## config.mk

```make
export PLATFORM = asap7
export DESIGN_NAME = vdp_io_sequencer
export DESIGN_NICKNAME = d
export VERILOG_FILES = /design/src/rtl/vdp_io_sequencer.sv
export SDC_FILE = /design/constraint.sdc
export NUM_CORES = 1
export LEC_CHECK = 0
export BUFFER_PORTS_ARGS = -buffer_cell BUFx2_ASAP7_75t_R
export CAP_MARGIN = 5
export CORE_MARGIN = 1
export CORE_UTILIZATION = 50
export CORNER = BC
export DETAILED_ROUTE_END_ITERATION = 10
export GPL_TIMING_DRIVEN = 0
export PLACE_DENSITY = 0.71
export REMOVE_ABC_BUFFERS = 1
export SYNTH_ARGS = -nofsm -noshare
export SYNTH_HDL_FRONTEND = slang
export SYNTH_SLANG_ARGS = --single-unit
```

## constraint.sdc

```tcl
# times in ps, capacitances in fF
create_clock -name clk_w -period 230 [get_ports clk_w]
set_clock_uncertainty 20 [all_clocks]
set_input_delay 11.5 -clock clk_w [delete_from_list [all_inputs] [get_ports clk_w]]
set_output_delay 11.5 -clock clk_w [all_outputs]
set_load 2 [all_outputs]
```

## src/rtl/vdp_io_sequencer.sv

```systemverilog
// vdp_io_sequencer
//   Turns Z80 I/O cycles on VDP ports $98-$9B into single REQ/ACK
//   transactions on the VDP CPU port. Writes are queued in a small FIFO so
//   the CPU only waits when the FIFO is full. Reads hold the CPU in WAIT
//   until every earlier write has drained and the VDP has returned data.
//
// Parameters
//   FIFO_DEPTH   write FIFO entries (power of two, >= 2)
//   ACK_TIMEOUT  cycles a request may stay outstanding before it is dropped
//
// Ports
//   clk_w, reset_n_w    clock, asynchronous active-low reset
//   csr_n, csw_n        filtered CPU read/write strobes (asynchronous)
//   port_sel, cpu_data  VDP port number and write data of the CPU cycle
//   vdp_dbi, vdp_ack    VDP read data and one-cycle completion pulse
//   vdp_req, vdp_wrt,
//   vdp_adr, vdp_dbo    outstanding request (held until ack or timeout)
//   rd_data             last read result
//   cpu_wait_n          Z80 WAIT, active-low
//   fifo_level          number of queued writes
//   overflow            sticky: a write was lost
//   timeout_err         sticky: a request was abandoned
module vdp_io_sequencer #(
  parameter int FIFO_DEPTH  = 4,
  parameter int ACK_TIMEOUT = 255
) (
  input  logic                          clk_w,
  input  logic                          reset_n_w,
  input  logic                          csr_n,
  input  logic                          csw_n,
  input  logic [1:0]                    port_sel,
  input  logic [7:0]                    cpu_data,
  input  logic [7:0]                    vdp_dbi,
  input  logic                          vdp_ack,
  output logic                          vdp_req,
  output logic                          vdp_wrt,
  output logic [1:0]                    vdp_adr,
  output logic [7:0]                    vdp_dbo,
  output logic [7:0]                    rd_data,
  output logic                          cpu_wait_n,
  output logic [$clog2(FIFO_DEPTH):0]   fifo_level,
  output logic                          overflow,
  output logic                          timeout_err
);

  localparam int AW = $clog2(FIFO_DEPTH);
  localparam int LW = AW + 1;
  localparam int TW = $clog2(ACK_TIMEOUT + 1);

  typedef enum logic [1:0] {
    ST_IDLE,
    ST_WR_REQ,
    ST_RD_REQ
  } state_t;

  state_t          state;
  logic [TW-1:0]   tmo_cnt;

  logic            csr_s1, csr_s2, csr_s3;
  logic            csw_s1, csw_s2, csw_s3;

  logic            wr_pending;
  logic            rd_pending;
  logic [1:0]      rd_port;

  logic [9:0]      fifo_mem [FIFO_DEPTH];
  logic [AW:0]     wr_ptr;
  logic [AW:0]     rd_ptr;
  logic [9:0]      fifo_head;

  logic            rd_start, wr_start;
  logic            rd_start_ok, wr_start_ok;
  logic            fifo_empty, fifo_full;
  logic            pop, push, slot_free, wr_drop;
  logic            tmo_hit, rd_done;
  logic            wr_pending_nxt, rd_pending_nxt;

  // Start events: synchronised strobe has just gone low.
  always_comb begin
    rd_start    = csr_s3 & ~csr_s2;
    wr_start    = csw_s3 & ~csw_s2;
    // Both strobes starting together cannot be a real CPU cycle; drop both.
    rd_start_ok = rd_start & ~wr_start;
    wr_start_ok = wr_start & ~rd_start;

    fifo_empty  = (wr_ptr == rd_ptr);
    fifo_full   = (wr_ptr[AW] != rd_ptr[AW]) &&
                  (wr_ptr[AW-1:0] == rd_ptr[AW-1:0]);
    fifo_head   = fifo_mem[rd_ptr[AW-1:0]];

    pop         = (state == ST_IDLE) && !fifo_empty;
    // A pop on the same edge frees the slot the push needs.
    slot_free   = !fifo_full || pop;
    push        = (wr_start_ok || wr_pending) && slot_free;
    // Writer gave up (strobe high again) before a slot opened.
    wr_drop     = wr_pending && !slot_free && csw_s2;

    tmo_hit     = (state != ST_IDLE) && !vdp_ack &&
                  (tmo_cnt == TW'(ACK_TIMEOUT - 1));
    rd_done     = (state == ST_RD_REQ) && (vdp_ack || tmo_hit);

    wr_pending_nxt = wr_pending;
    if (push || wr_drop)
      wr_pending_nxt = 1'b0;
    else if (wr_start_ok)
      wr_pending_nxt = 1'b1;

    rd_pending_nxt = rd_pending;
    if (rd_start_ok)
      rd_pending_nxt = 1'b1;
    else if (rd_done)
      rd_pending_nxt = 1'b0;
  end

  // Stage: strobe synchronisers, pending flags, WAIT, FIFO pointers/level
  always_ff @(posedge clk_w or negedge reset_n_w) begin
    if (!reset_n_w) begin
      csr_s1     <= 1'b1;
      csr_s2     <= 1'b1;
      csr_s3     <= 1'b1;
      csw_s1     <= 1'b1;
      csw_s2     <= 1'b1;
      csw_s3     <= 1'b1;
      wr_pending <= 1'b0;
      rd_pending <= 1'b0;
      rd_port    <= 2'd0;
      cpu_wait_n <= 1'b1;
      overflow   <= 1'b0;
      wr_ptr     <= '0;
      rd_ptr     <= '0;
      fifo_level <= '0;
    end else begin
      csr_s1     <= csr_n;
      csr_s2     <= csr_s1;
      csr_s3     <= csr_s2;
      csw_s1     <= csw_n;
      csw_s2     <= csw_s1;
      csw_s3     <= csw_s2;
      wr_pending <= wr_pending_nxt;
      rd_pending <= rd_pending_nxt;
      cpu_wait_n <= !(wr_pending_nxt || rd_pending_nxt);
      if (rd_start_ok)
        rd_port <= port_sel;
      if (wr_drop)
        overflow <= 1'b1;
      if (push)
        wr_ptr <= wr_ptr + 1'b1;
      if (pop)
        rd_ptr <= rd_ptr + 1'b1;
      case ({push, pop})
        2'b10:   fifo_level <= fifo_level + LW'(1);
        2'b01:   fifo_level <= fifo_level - LW'(1);
        default: fifo_level <= fifo_level;
      endcase
    end
  end

  // Stage: FIFO storage (port_sel/cpu_data are stable for the whole CPU cycle)
  always_ff @(posedge clk_w) begin
    if (push)
      fifo_mem[wr_ptr[AW-1:0]] <= {port_sel, cpu_data};
  end

  // Stage: dispatcher FSM with registered VDP request outputs
  always_ff @(posedge clk_w or negedge reset_n_w) begin
    if (!reset_n_w) begin
      state       <= ST_IDLE;
      tmo_cnt     <= '0;
      vdp_req     <= 1'b0;
      vdp_wrt     <= 1'b0;
      vdp_adr     <= 2'd0;
      vdp_dbo     <= 8'h00;
      rd_data     <= 8'hFF;
      timeout_err <= 1'b0;
    end else begin
      case (state)
        ST_IDLE: begin
          // Queued writes go first so a read never overtakes them.
          if (!fifo_empty) begin
            vdp_adr <= fifo_head[9:8];
            vdp_dbo <= fifo_head[7:0];
            vdp_wrt <= 1'b1;
            vdp_req <= 1'b1;
            tmo_cnt <= '0;
            state   <= ST_WR_REQ;
          end else if (rd_pending) begin
            vdp_adr <= rd_port;
            vdp_wrt <= 1'b0;
            vdp_req <= 1'b1;
            tmo_cnt <= '0;
            state   <= ST_RD_REQ;
          end
        end
        ST_WR_REQ, ST_RD_REQ: begin
          if (vdp_ack) begin
            vdp_req <= 1'b0;
            state   <= ST_IDLE;
            if (state == ST_RD_REQ)
              rd_data <= vdp_dbi;
          end else if (tmo_hit) begin
            // Abandon: a write is lost, a read returns all-ones.
            vdp_req     <= 1'b0;
            timeout_err <= 1'b1;
            state       <= ST_IDLE;
            if (state == ST_RD_REQ)
              rd_data <= 8'hFF;
          end else begin
            tmo_cnt <= tmo_cnt + TW'(1);
          end
        end
        default: begin
          vdp_req <= 1'b0;
          state   <= ST_IDLE;
        end
      endcase
    end
  end

endmodule

```

==> results.py, run 1 <==
metrics = {
    "finish": {
        "final_common_cell": "BUFx2",
        "drive_above_1_share_pct": 44.7,
        "area_growth_pct": 28.3,
        "mostFrequentLayoutCells": "151 x BUFx2, 66 x INVx1, 61 x NAND2x1, 52 x DFFASRHQNx1, 52 x TIEHIx1",
        "num-fill-cells": 628,
        "stdcell_area_um2": 80.0,
        "final_nets": 662,
        "num_antenna_cells": 0,
    },
    "floorplanning": {
        "dieArea_um2": 173,
        "coreArea_um2": 123,
        "initial_core_util_pct": 50.6,
        "die_y_um": 13.2,
        "rows": 41,
        "io-pin-count": 49,
        "die_w_um": 13.2,
    },
    "power": {
        "p_per_area_nw_per_um2": 40700,
        "total_leakage_power_nw": 42.2,
        "ir_worst_vdd_mv": 24.7,
    },
    "cts": {
        "clockBufferDepth": 2,
        "htreeDepth": 3,
        "clock-root-buffer": "BUFx4",
        "cts.sinks": 92,
        "clk_pin_slew_ps": 20,
        "cts_tree": "done",
        "insertion_delay_ps": 49,
        "cts_buffers": 9,
    },
    "worst_setup_path": {
        "critPathCaptureType": "register",
        "path_class": "reg -> reg",
        "crit_buf_inv": 1,
        "start_kind": "register",
        "path_delay_family": "simple AND/OR/NAND/NOR gates",
        "reg2reg_depth": 6,
        "crit_top_cell": "XOR2x2",
        "cp.arrival_ps": 244,
        "cp_slowest_stage_delay_ps": 48,
        "path_max_fanout": 12,
        "cp.depth": 6,
        "path_cells": "BUFx6f > XOR2x2 > NOR3x2 > OR2x6 > OR3x1 > XOR2x2",
        "cp_data_required_time_ps": 248,
        "cp_slowest_cell": "DFFASRHQNx1",
    },
    "route": {
        "first_pass_iters": 2,
        "drc": 0,
        "via_count": 4543,
        "viasPerCell": 6.26,
        "drtAntennaViolNets": 0,
        "drt_iter0_drc": 77,
        "wirelength_um": 1220,
        "wl_per_cell_um": 1.68,
    },
    "synthesis": {
        "synth_area_um2": 62.3,
        "ys_ff_latch": 92,
        "yosys.cell_types.count": 32,
        "avgSynthCellArea_um2": 0.145,
        "seq_area_frac_synth_pct": 50.3,
        "ys_warn_count": 1,
        "netlist_instances": 430,
    },
    "place": {
        "io_buffers": 48,
        "hpwl_um": 668,
        "place.gp.congestion": 0.516,
        "place_area_um2": 68.3,
    },
    "min_path": {
        "holdCritPathClass": "in -> reg",
        "hold_depth": 6,
    },
    "global_routing": {
        "grt_pass1_vias": 4344,
        "grt_max_degree": 31,
        "grt_pass1_wl_um": 2000,
        "use_m2_pct": 19.5,
        "grt_overflow": 0,
        "gr-max-usage-layer": "M2",
        "use_m4_pct": 2.18,
        "grt_use_m3_pct": 18.3,
        "grtUsageTotal_pct": 8.84,
    },
    "timing": {
        "finalSetupViolations": 0,
        "hold_viol": 0,
        "finalHoldWorstSlack_ps": 3.31,
        "relSlewSlack_pct": 67.6,
        "tightest_slew_ps": 104,
        "setup_tns_ps": 0,
        "fmax_mhz": 4420,
        "timing_max_transition_violations_final": 0,
        "finalCritPeriodShare_pct": 98.4,
        "fin_crit_ps": 226,
    },
    "run_status": {
        "status": "completed",
    },
    "run": {
        "cap_viol_max_count": 0,
    },
}
tightest hold or removal path: cells and delay by family:
kind	cells	cell delay (ps)
AND/OR/NAND/NOR	3	32
buffers and inverters	3	41
routing by layer:
metal  part of all wire (%)  wire, um
M4                      8.3       101
M6                        0         0
M7                        0         0
M2                       37       454
M3                       51       621
M5                      3.4        41
Yosys cell counts:
| cell | instances | share of area (%) |
|---|---|---|
| AOI21x1 | 5 | 0.94 |
| XNOR2x2 | 6 | 1.5 |
| OAI21x1 | 4 | 0.75 |
| OR2x2 | 4 | 0.56 |
| AO22x1 | 1 | 0.21 |
| XNOR2x1 | 2 | 0.56 |
| NOR3x1 | 1 | 0.26 |
| BUFx6f | 4 | 0.94 |
| AND2x2 | 5 | 0.70 |
| OR4x1 | 5 | 0.82 |
| AO21x1 | 13 | 1.8 |
| INVx1 | 67 | 4.7 |
| BUFx3 | 5 | 0.70 |
| AO21x2 | 9 | 1.5 |
| DFFHQNx1 | 40 | 19 |
| OR5x1 | 1 | 0.19 |
| AOI211x1 | 2 | 0.56 |
| OA31x2 | 1 | 0.35 |
| NOR2x1 | 8 | 1.1 |
| XOR2x2 | 5 | 1.3 |
| TIEHIx1 | 1 | 0.070 |
| AND3x1 | 20 | 2.8 |
| OR3x1 | 15 | 2.1 |
| DFFASRHQNx1 | 52 | 32 |
| OA211x2 | 21 | 3.9 |
| NAND2x2 | 2 | 0.47 |
| OA21x2 | 39 | 6.4 |
| BUFx2 | 15 | 1.8 |
| AOI22x1 | 9 | 2.1 |
| AO211x2 | 4 | 1.5 |
| AND4x1 | 3 | 0.49 |
| NAND2x1 | 61 | 8.6 |
area by class of cell:
class | instances | area (um^2) | area share [%]
clock buffer | 12 | 1.53 | 1.91
timing repair buffer | 171 | 13.0 | 16.3
inverter | 67 | 2.95 | 3.68
tie | 52 | 2.27 | 2.84
sequential | 92 | 31.4 | 39.2
tap | 82 | 2.39 | 2.99
multi-input combinational | 246 | 26.1 | 32.7
clock inverter | 4 | 0.277 | 0.346
state kept, by name, summed over array words and instances (netlist names), 2 cells and up:
| name | flops |
|---|---|
| rd_ptr | 3 |
| wr_ptr | 3 |
| fifo_mem | 40 |
| rd_port | 2 |
| state | 2 |
| vdp_dbo | 8 |
| tmo_cnt | 8 |
| vdp_adr | 2 |
| fifo_level | 3 |
| rd_data | 8 |
kinds of logic after synthesis:
kind of cell | count (synthesis) | synth area share (%)
AOI/OAI and AO/OA | 108 | 20.0
xor gates and xnor gates | 13 | 3.39
buffers and inverters | 91 | 8.09
DFF | 92 | 50.3
other | 1 | 0.0702
and+or+nand+nor | 125 | 18.1
metrics by stage:
stage          std cells  setup WS (ps)  util, %  total power, mW
2_1_floorplan        457           -136        -             2.45
3_3_place_gp         587           -181     55.5             2.68
3_5_place_dp         587           -183     55.5             2.70
4_1_cts              722          0.360     64.6             3.24
5_1_grt              726         -0.485     64.9             3.36
6_report             726           3.64     64.9             3.26
final timing paths:
kind                                start  slack [ps]          to
worst max-delay path            rd_ptr[1]           4   rd_ptr[2]
worst min-delay path              vdp_ack           3  tmo_cnt[2]
worst max register to register  rd_ptr[1]           4   rd_ptr[2]
worst min register to register     csw_s1          12      csw_s2
max in group asynchronous       reset_n_w         115   wr_ptr[1]
min in group asynchronous       reset_n_w           5  rd_data[0]
timing repair:
item	CTS	global route
pin swaps	5	6
resized for setup	9	0
endpoints found under the hold margin	100	0
cloned	1	0
endpoints found under the setup margin	74	45
hold buffers	102	0
setup buffers	16	4
where the power goes:
| group | leakage [nW] | switching, mW | internal [mW] |
|---|---|---|---|
| Sequential | 12.1 | 0.185 | 1.01 |
| Clock | 1.44 | 0.207 | 0.175 |
| Combinational | 28.7 | 0.768 | 0.912 |
No activity file was read; power rests on OpenSTA's default activity.
==> inputs of run 2 (changes only) <==
Settings changed: BUFFER_PORTS_ARGS -buffer_cell BUFx2_ASAP7_75t_R to -buffer_cell BUFx4_ASAP7_75t_R, CORE_ASPECT_RATIO set to 0.75.
==> run 2 against run 1 <==
Wire length down 4.1%. Critical endpoint is now fifo_mem[2][5]. Highest routed layer unchanged. Critical path depth fell by 2. Largest power group unchanged. Register-to-register slack got worse by 3 ps.
==> results.py, run 2 (synthesis results as in run 1) <==
metrics = {
    "power": {
        "total_leakage_power_nw": 43.5,
        "p_comb_share_pct": 53.3,
        "power.switching_mw": 1.16,
        "p_per_area_nw_per_um2": 41100,
        "seqPwrFrac_pct": 36.2,
        "clockPowerShare_pct": 10.5,
        "switching_share_pct": 35.3,
        "ir_worst_vdd_mv": 8.23,
        "internal-power_mw": 2.13,
    },
    "global_routing": {
        "grt_overflow": 0,
        "grtUsageTotal_pct": 8.73,
        "grt_pass1_vias": 4217,
        "grt_pass1_wl_um": 1970,
        "grt_max_degree": 53,
    },
    "cts": {
        "cts_buffers": 9,
        "htreeDepth": 3,
        "clock-root-buffer": "BUFx4",
        "insertion_delay_ps": 49,
        "clk_pin_slew_ps": 20,
        "cts_tree": "done",
        "cts.sinks": 92,
        "clockBufferDepth": 2,
    },
    "worst_setup_path": {
        "cp_data_required_time_ps": 251,
        "start_kind": "register",
        "path_class": "reg -> reg",
        "path_max_fanout": 20,
        "reg2reg_depth": 4,
        "critPathCaptureType": "register",
        "cp.arrival_ps": 250,
    },
    "route": {
        "drtAntennaViolNets": 0,
        "viasPerCell": 6.30,
        "first_pass_iters": 4,
        "via_count": 4432,
        "wl_per_cell_um": 1.66,
        "drt_iter0_drc": 117,
        "drc": 0,
        "wirelength_um": 1170,
    },
    "place": {
        "hpwl_um": 690,
        "place_area_um2": 69.4,
        "io_buffers": 48,
        "place.gp.congestion": 0.534,
        "dp_cells": 575,
    },
    "timing": {
        "hold_viol": 0,
        "finalSetupViolations": 0,
        "finalHoldWorstSlack_ps": 3.01,
        "grt_setup_unrepaired": "true",
        "setup_tns_ps": 0,
        "fmax_mhz": 4360,
        "tightest_slew_ps": 192,
        "timing_max_transition_violations_final": 0,
        "fin_crit_ps": 229,
        "relSlewSlack_pct": 40.0,
        "finalCritPeriodShare_pct": 99.7,
    },
    "finish": {
        "final_common_cell": "BUFx2",
        "finalNonFillerCells": 704,
        "mostFrequentLayoutCells": "86 x BUFx2, 66 x INVx1, 61 x NAND2x1, 57 x BUFx4",
        "largest_reg_flops": 40,
        "drive_above_1_share_pct": 43.8,
        "area_growth_pct": 28.6,
        "num-fill-cells": 638,
        "stdcell_area_um2": 80.2,
        "utilization_pct": 66.0,
        "final_nets": 652,
        "num_antenna_cells": 0,
    },
    "floorplanning": {
        "die_y_um": 11.7,
        "io-pin-count": 49,
        "die_w_um": 14.9,
        "rows": 35,
        "coreArea_um2": 121,
        "dieArea_um2": 174,
        "initial_core_util_pct": 51.3,
    },
    "run_status": {
        "status": "completed",
    },
    "min_path": {
        "holdCritPathClass": "in -> reg",
        "hold_depth": 5,
    },
    "run": {
        "cap_viol_max_count": 0,
    },
}
[run 2: cell types whose count changed in the layout (fill, tap and decap cells not counted)]
cell | previous run | this run
BUFx12 | 0 | 1
INVx3 | 1 | 5
BUFx3 | 16 | 22
BUFx24 | 1 | 0
BUFx2 | 151 | 86
BUFx4 | 10 | 57
INVx2 | 3 | 1
[run 2: path summary, 6_finish.rpt]
kind                                   from              to  slack (ps)
worst max-delay path              wr_ptr[2]  fifo_mem[2][5]         0.7
worst min-delay path            port_sel[0]  fifo_mem[1][8]           3
worst max register to register    wr_ptr[2]  fifo_mem[2][5]         0.7
worst min register to register       csr_s1          csr_s2          12
max in group asynchronous         reset_n_w          csr_s1         103
min in group asynchronous         reset_n_w      vdp_dbo[7]           8
[run 2: what timing repair did]
action,4_1_cts,5_1_grt
endpoints found under the hold margin,115,2
resized for setup,10,0
hold buffers,85,1
endpoints found under the setup margin,74,27
cloned,0,0
pin swaps,4,6
setup buffers,17,10
[run 2: through the flow]
stage | setup slack (ps) | power, mW
floorplan | -136 | 2.45
global placement | -185 | 2.73
detailed placement | -189 | 2.75
CTS | 1.74 | 3.26
global route | -3.79 | 3.41
finish | 0.744 | 3.30
[run 2: per-layer routing]
layer	global-route usage [%]	wire [um]
M2	20.8	482
M3	16.9	546
M4	2.77	110
M5	2.19	29
M6	0	0
M7	0	0
[run 2: area by class of cell]
type | instances | area, um^2 | share of cell area, %
Inverter | 67 | 2.95 | 3.67
Clock buffer | 10 | 1.15 | 1.44
Tap cell | 70 | 2.04 | 2.55
Clock inverter | 6 | 0.452 | 0.564
Multi-Input combinational cell | 246 | 26.1 | 32.6
Tie cell | 52 | 2.27 | 2.84
Sequential cell | 92 | 31.4 | 39.1
Timing Repair Buffer | 161 | 13.8 | 17.2
[run 2: worst max-delay path: stages (launching register included)]
cell and delay (ps):
DFFASRHQNx1 49, XOR2x2 35, AND4x2 36, AO211x2 50, OA21x2 26
[run 2: power groups by stage]
stage,clock (mW),sequential (mW),combinational [mW]
after CTS,0.352,1.20,1.71
after detailed placement,0,1.30,1.45
after global routing,0.367,1.21,1.84
final,0.346,1.20,1.76
after global placement,0,1.30,1.44
after floorplan,0,1.27,1.18
==> inputs of run 3 (changes only) <==
Settings changed: ABC_AREA set to 1, CAP_MARGIN 5 to 20.
==> run 3 against run 2 <==
The flow now finishes with violations (hold timing, setup timing). Sequential share of layout area shrank 2.9 points. Clock-buffer cell count grew 4. Die area grew 3.3%. Combinational power grew 5%. Global-route usage grew 0.16 points. Clock power grew 19%. Final cell count grew 7.1%. Utilization grew 2.2 points. Setup slack lost 3.3 ps. First-iteration DRC count shrank 55%. Sequential power is essentially flat. Critical endpoint is now rd_ptr[2].
==> results.py, run 3 <==
metrics = {
    "synthesis": {
        "synth_comb_area_leader": "compound AO/OA/AOI/OAI gates",
        "yosys.cell_types.count": 25,
        "seq_area_frac_synth_pct": 48.4,
        "avgSynthCellArea_um2": 0.141,
        "synth_most_common_cell": "INVx1",
        "synth_area_leaders": "DFFASRHQNx1 30%, DFFHQNx1 18%, OAI21x1 10%",
        "async_flop_share_pct": 56.5,
        "synth_area_um2": 64.8,
        "synthXorXnorAreaFrac_pct": 3.71,
        "synthFlopType": "DFFASRHQNx1",
        "yosysTopAreaCell": "DFFASRHQNx1",
        "synth-adder-area-share_pct": 0,
        "netlist_instances": 460,
        "synth.top_cell.area_share_pct": 30.4,
        "ys_ff_latch": 92,
        "yosys.area_share.simple_pct": 18.0,
        "synth-compound-area-share_pct": 22.7,
        "ys_warn_count": 1,
        "yosys-top-cells-count": "67 x INVx1, 58 x OAI21x1, 57 x NAND2x1",
    },
    "finish": {
        "final_common_cell": "BUFx2",
        "multi_input_area_um2": 30.2,
        "drive_above_1_share_pct": 36.1,
        "regArea_um2": 31.4,
        "mostFrequentLayoutCells": "79 x BUFx2, 65 x INVx1, 58 x OAI21x1, 57 x BUFx4",
        "largest_reg_flops": 40,
        "area_growth_pct": 33.6,
        "num_antenna_cells": 0,
        "num-fill-cells": 673,
        "final_nets": 700,
    },
    "worst_setup_path": {
        "cp.arrival_ps": 247,
        "critPathCaptureType": "register",
        "start_kind": "register",
        "cp_data_required_time_ps": 245,
        "path_max_fanout": 8,
        "path_class": "reg -> reg",
        "reg2reg_depth": 8,
    },
    "cts": {
        "insertion_delay_ps": 49,
        "htreeDepth": 3,
        "clk_pin_slew_ps": 21,
        "cts_buffers": 9,
        "cts_tree": "done",
        "cts.sinks": 92,
        "clock-root-buffer": "BUFx4",
        "clockBufferDepth": 2,
    },
    "global_routing": {
        "grt_pass1_vias": 4370,
        "grt_max_degree": 53,
        "grt_overflow": 0,
        "grtUsageTotal_pct": 8.89,
        "grt_pass1_wl_um": 2050,
    },
    "route": {
        "wirelength_um": 1260,
        "wl_per_cell_um": 1.67,
        "drtAntennaViolNets": 0,
        "first_pass_iters": 4,
        "viasPerCell": 6.22,
        "via_count": 4687,
        "drc": 0,
        "drt_iter0_drc": 53,
    },
    "timing": {
        "timing_max_transition_violations_final": 0,
        "fmax_mhz": 4300,
        "finalSetupViolations": 3,
        "grt_setup_unrepaired": "true",
        "setup_ws_ps": -2.60,
        "fin_crit_ps": 233,
        "finalCritPeriodShare_pct": 101,
        "relSlewSlack_pct": 33.4,
        "finalHoldWorstSlack_ps": -1.53,
        "tightest_slew_ps": 213,
        "setup_tns_ps": -5.81,
        "hold_viol": 3,
    },
    "place": {
        "place_ws_ps": -145,
        "place.gp.congestion": 0.528,
        "io_buffers": 48,
        "hpwl_um": 717,
    },
    "floorplanning": {
        "dieArea_um2": 180,
        "coreArea_um2": 127,
        "die_y_um": 11.9,
        "die_w_um": 15.1,
        "initial_core_util_pct": 51.0,
        "io-pin-count": 49,
        "rows": 36,
    },
    "power": {
        "switching_share_pct": 38.2,
        "seqPwrFrac_pct": 35.3,
        "p_per_area_nw_per_um2": 40400,
        "clockPowerShare_pct": 11.8,
        "power.switching_mw": 1.34,
        "internal-power_mw": 2.16,
        "p_comb_share_pct": 52.9,
        "ir_worst_vdd_mv": 11.9,
        "total_leakage_power_nw": 47.5,
    },
    "run_status": {
        "violations": "hold timing, setup timing",
        "status": "finished with violations",
    },
    "run": {
        "cap_viol_max_count": 0,
    },
    "min_path": {
        "holdCritPathClass": "in -> async",
    },
}
[run 3: layout make-up]
cell class / count / share of cell area [%]
clock buffers: 14 / 2.16
clock inverters: 2 / 0.168
inverters: 69 / 3.57
multi-input cells: 283 / 34.9
flip-flops and latches: 92 / 36.2
well taps: 72 / 2.43
tie cells: 52 / 2.63
repair buffers: 170 / 18.0
[run 3: path summary, 6_finish.rpt]
path / end / startpoint / slack (ps)
max in group asynchronous: csr_s1 / reset_n_w / 96
setup reg to reg: rd_ptr[2] / rd_ptr[0] / -3
setup / recovery: rd_ptr[2] / rd_ptr[0] / -3
hold / removal: vdp_dbo[2] / reset_n_w / -2
min in group clk_w: fifo_mem[3][2] / cpu_data[2] / 2
hold reg to reg: csw_s2 / csw_s1 / 11
[run 3: metal layers]
layer	vias to the layer above	track usage [%]	wire length, um	part of all wire, %
M5	2	2.22	30	2.4
M7	-	0	0	0
M1	1839	-	-	-
M3	250	17.5	604	48
M2	2566	21.4	499	40
M4	30	2.50	126	10
M6	0	0	2	0.16
[run 3: worst max-delay path, cell delays in order, from the launching register on]
cell         delay, ps
DFFASRHQNx1         51
XOR2x2              31
NOR2x2              11
BUFx6f              16
AOI21x1             13
BUFx10              19
BUFx3               19
NAND2x1             11
XOR2x2              25
[run 3: repair_timing]
| action | CTS | global route |
|---|---|---|
| hold endpoints to repair | 106 | 0 |
| gates cloned | 4 | 3 |
| setup buffers | 20 | 22 |
| hold buffers | 77 | 0 |
| setup endpoints to repair | 74 | 48 |
| pin swaps | 10 | 24 |
| gates resized for setup | 14 | 15 |
[run 3: kinds of logic after synthesis]
logic type             after synthesis
other                                1
buffers and inverters               89
AND/OR/NAND/NOR                    127
AO/OA/AOI/OAI                      136
flip-flops                          92
XOR/XNOR                            15
[run 3: per-stage QoR]
| stage | power (mW) | utilization (%) | instance area, um^2 | instances |
|---|---|---|---|---|
| after floorplan | 2.46 | - | 65.4 | 491 |
| after global placement | 2.75 | 57.0 | 72.4 | 611 |
| after detailed placement | 2.79 | 57.2 | 72.6 | 612 |
| after CTS | 3.37 | 65.6 | 83.3 | 729 |
| after global routing | 3.62 | 68.2 | 86.6 | 754 |
| final | 3.50 | 68.2 | 86.6 | 754 |
[run 3: power groups by stage]
stage                     Combinational (mW)  Sequential [mW]  Clock, mW
final                                   1.85             1.23      0.411
after global routing                    1.94             1.25      0.429
after CTS                               1.72             1.24      0.415
after detailed placement                1.48             1.30          0
after global placement                  1.46             1.30          0
after floorplan                         1.19             1.27          0
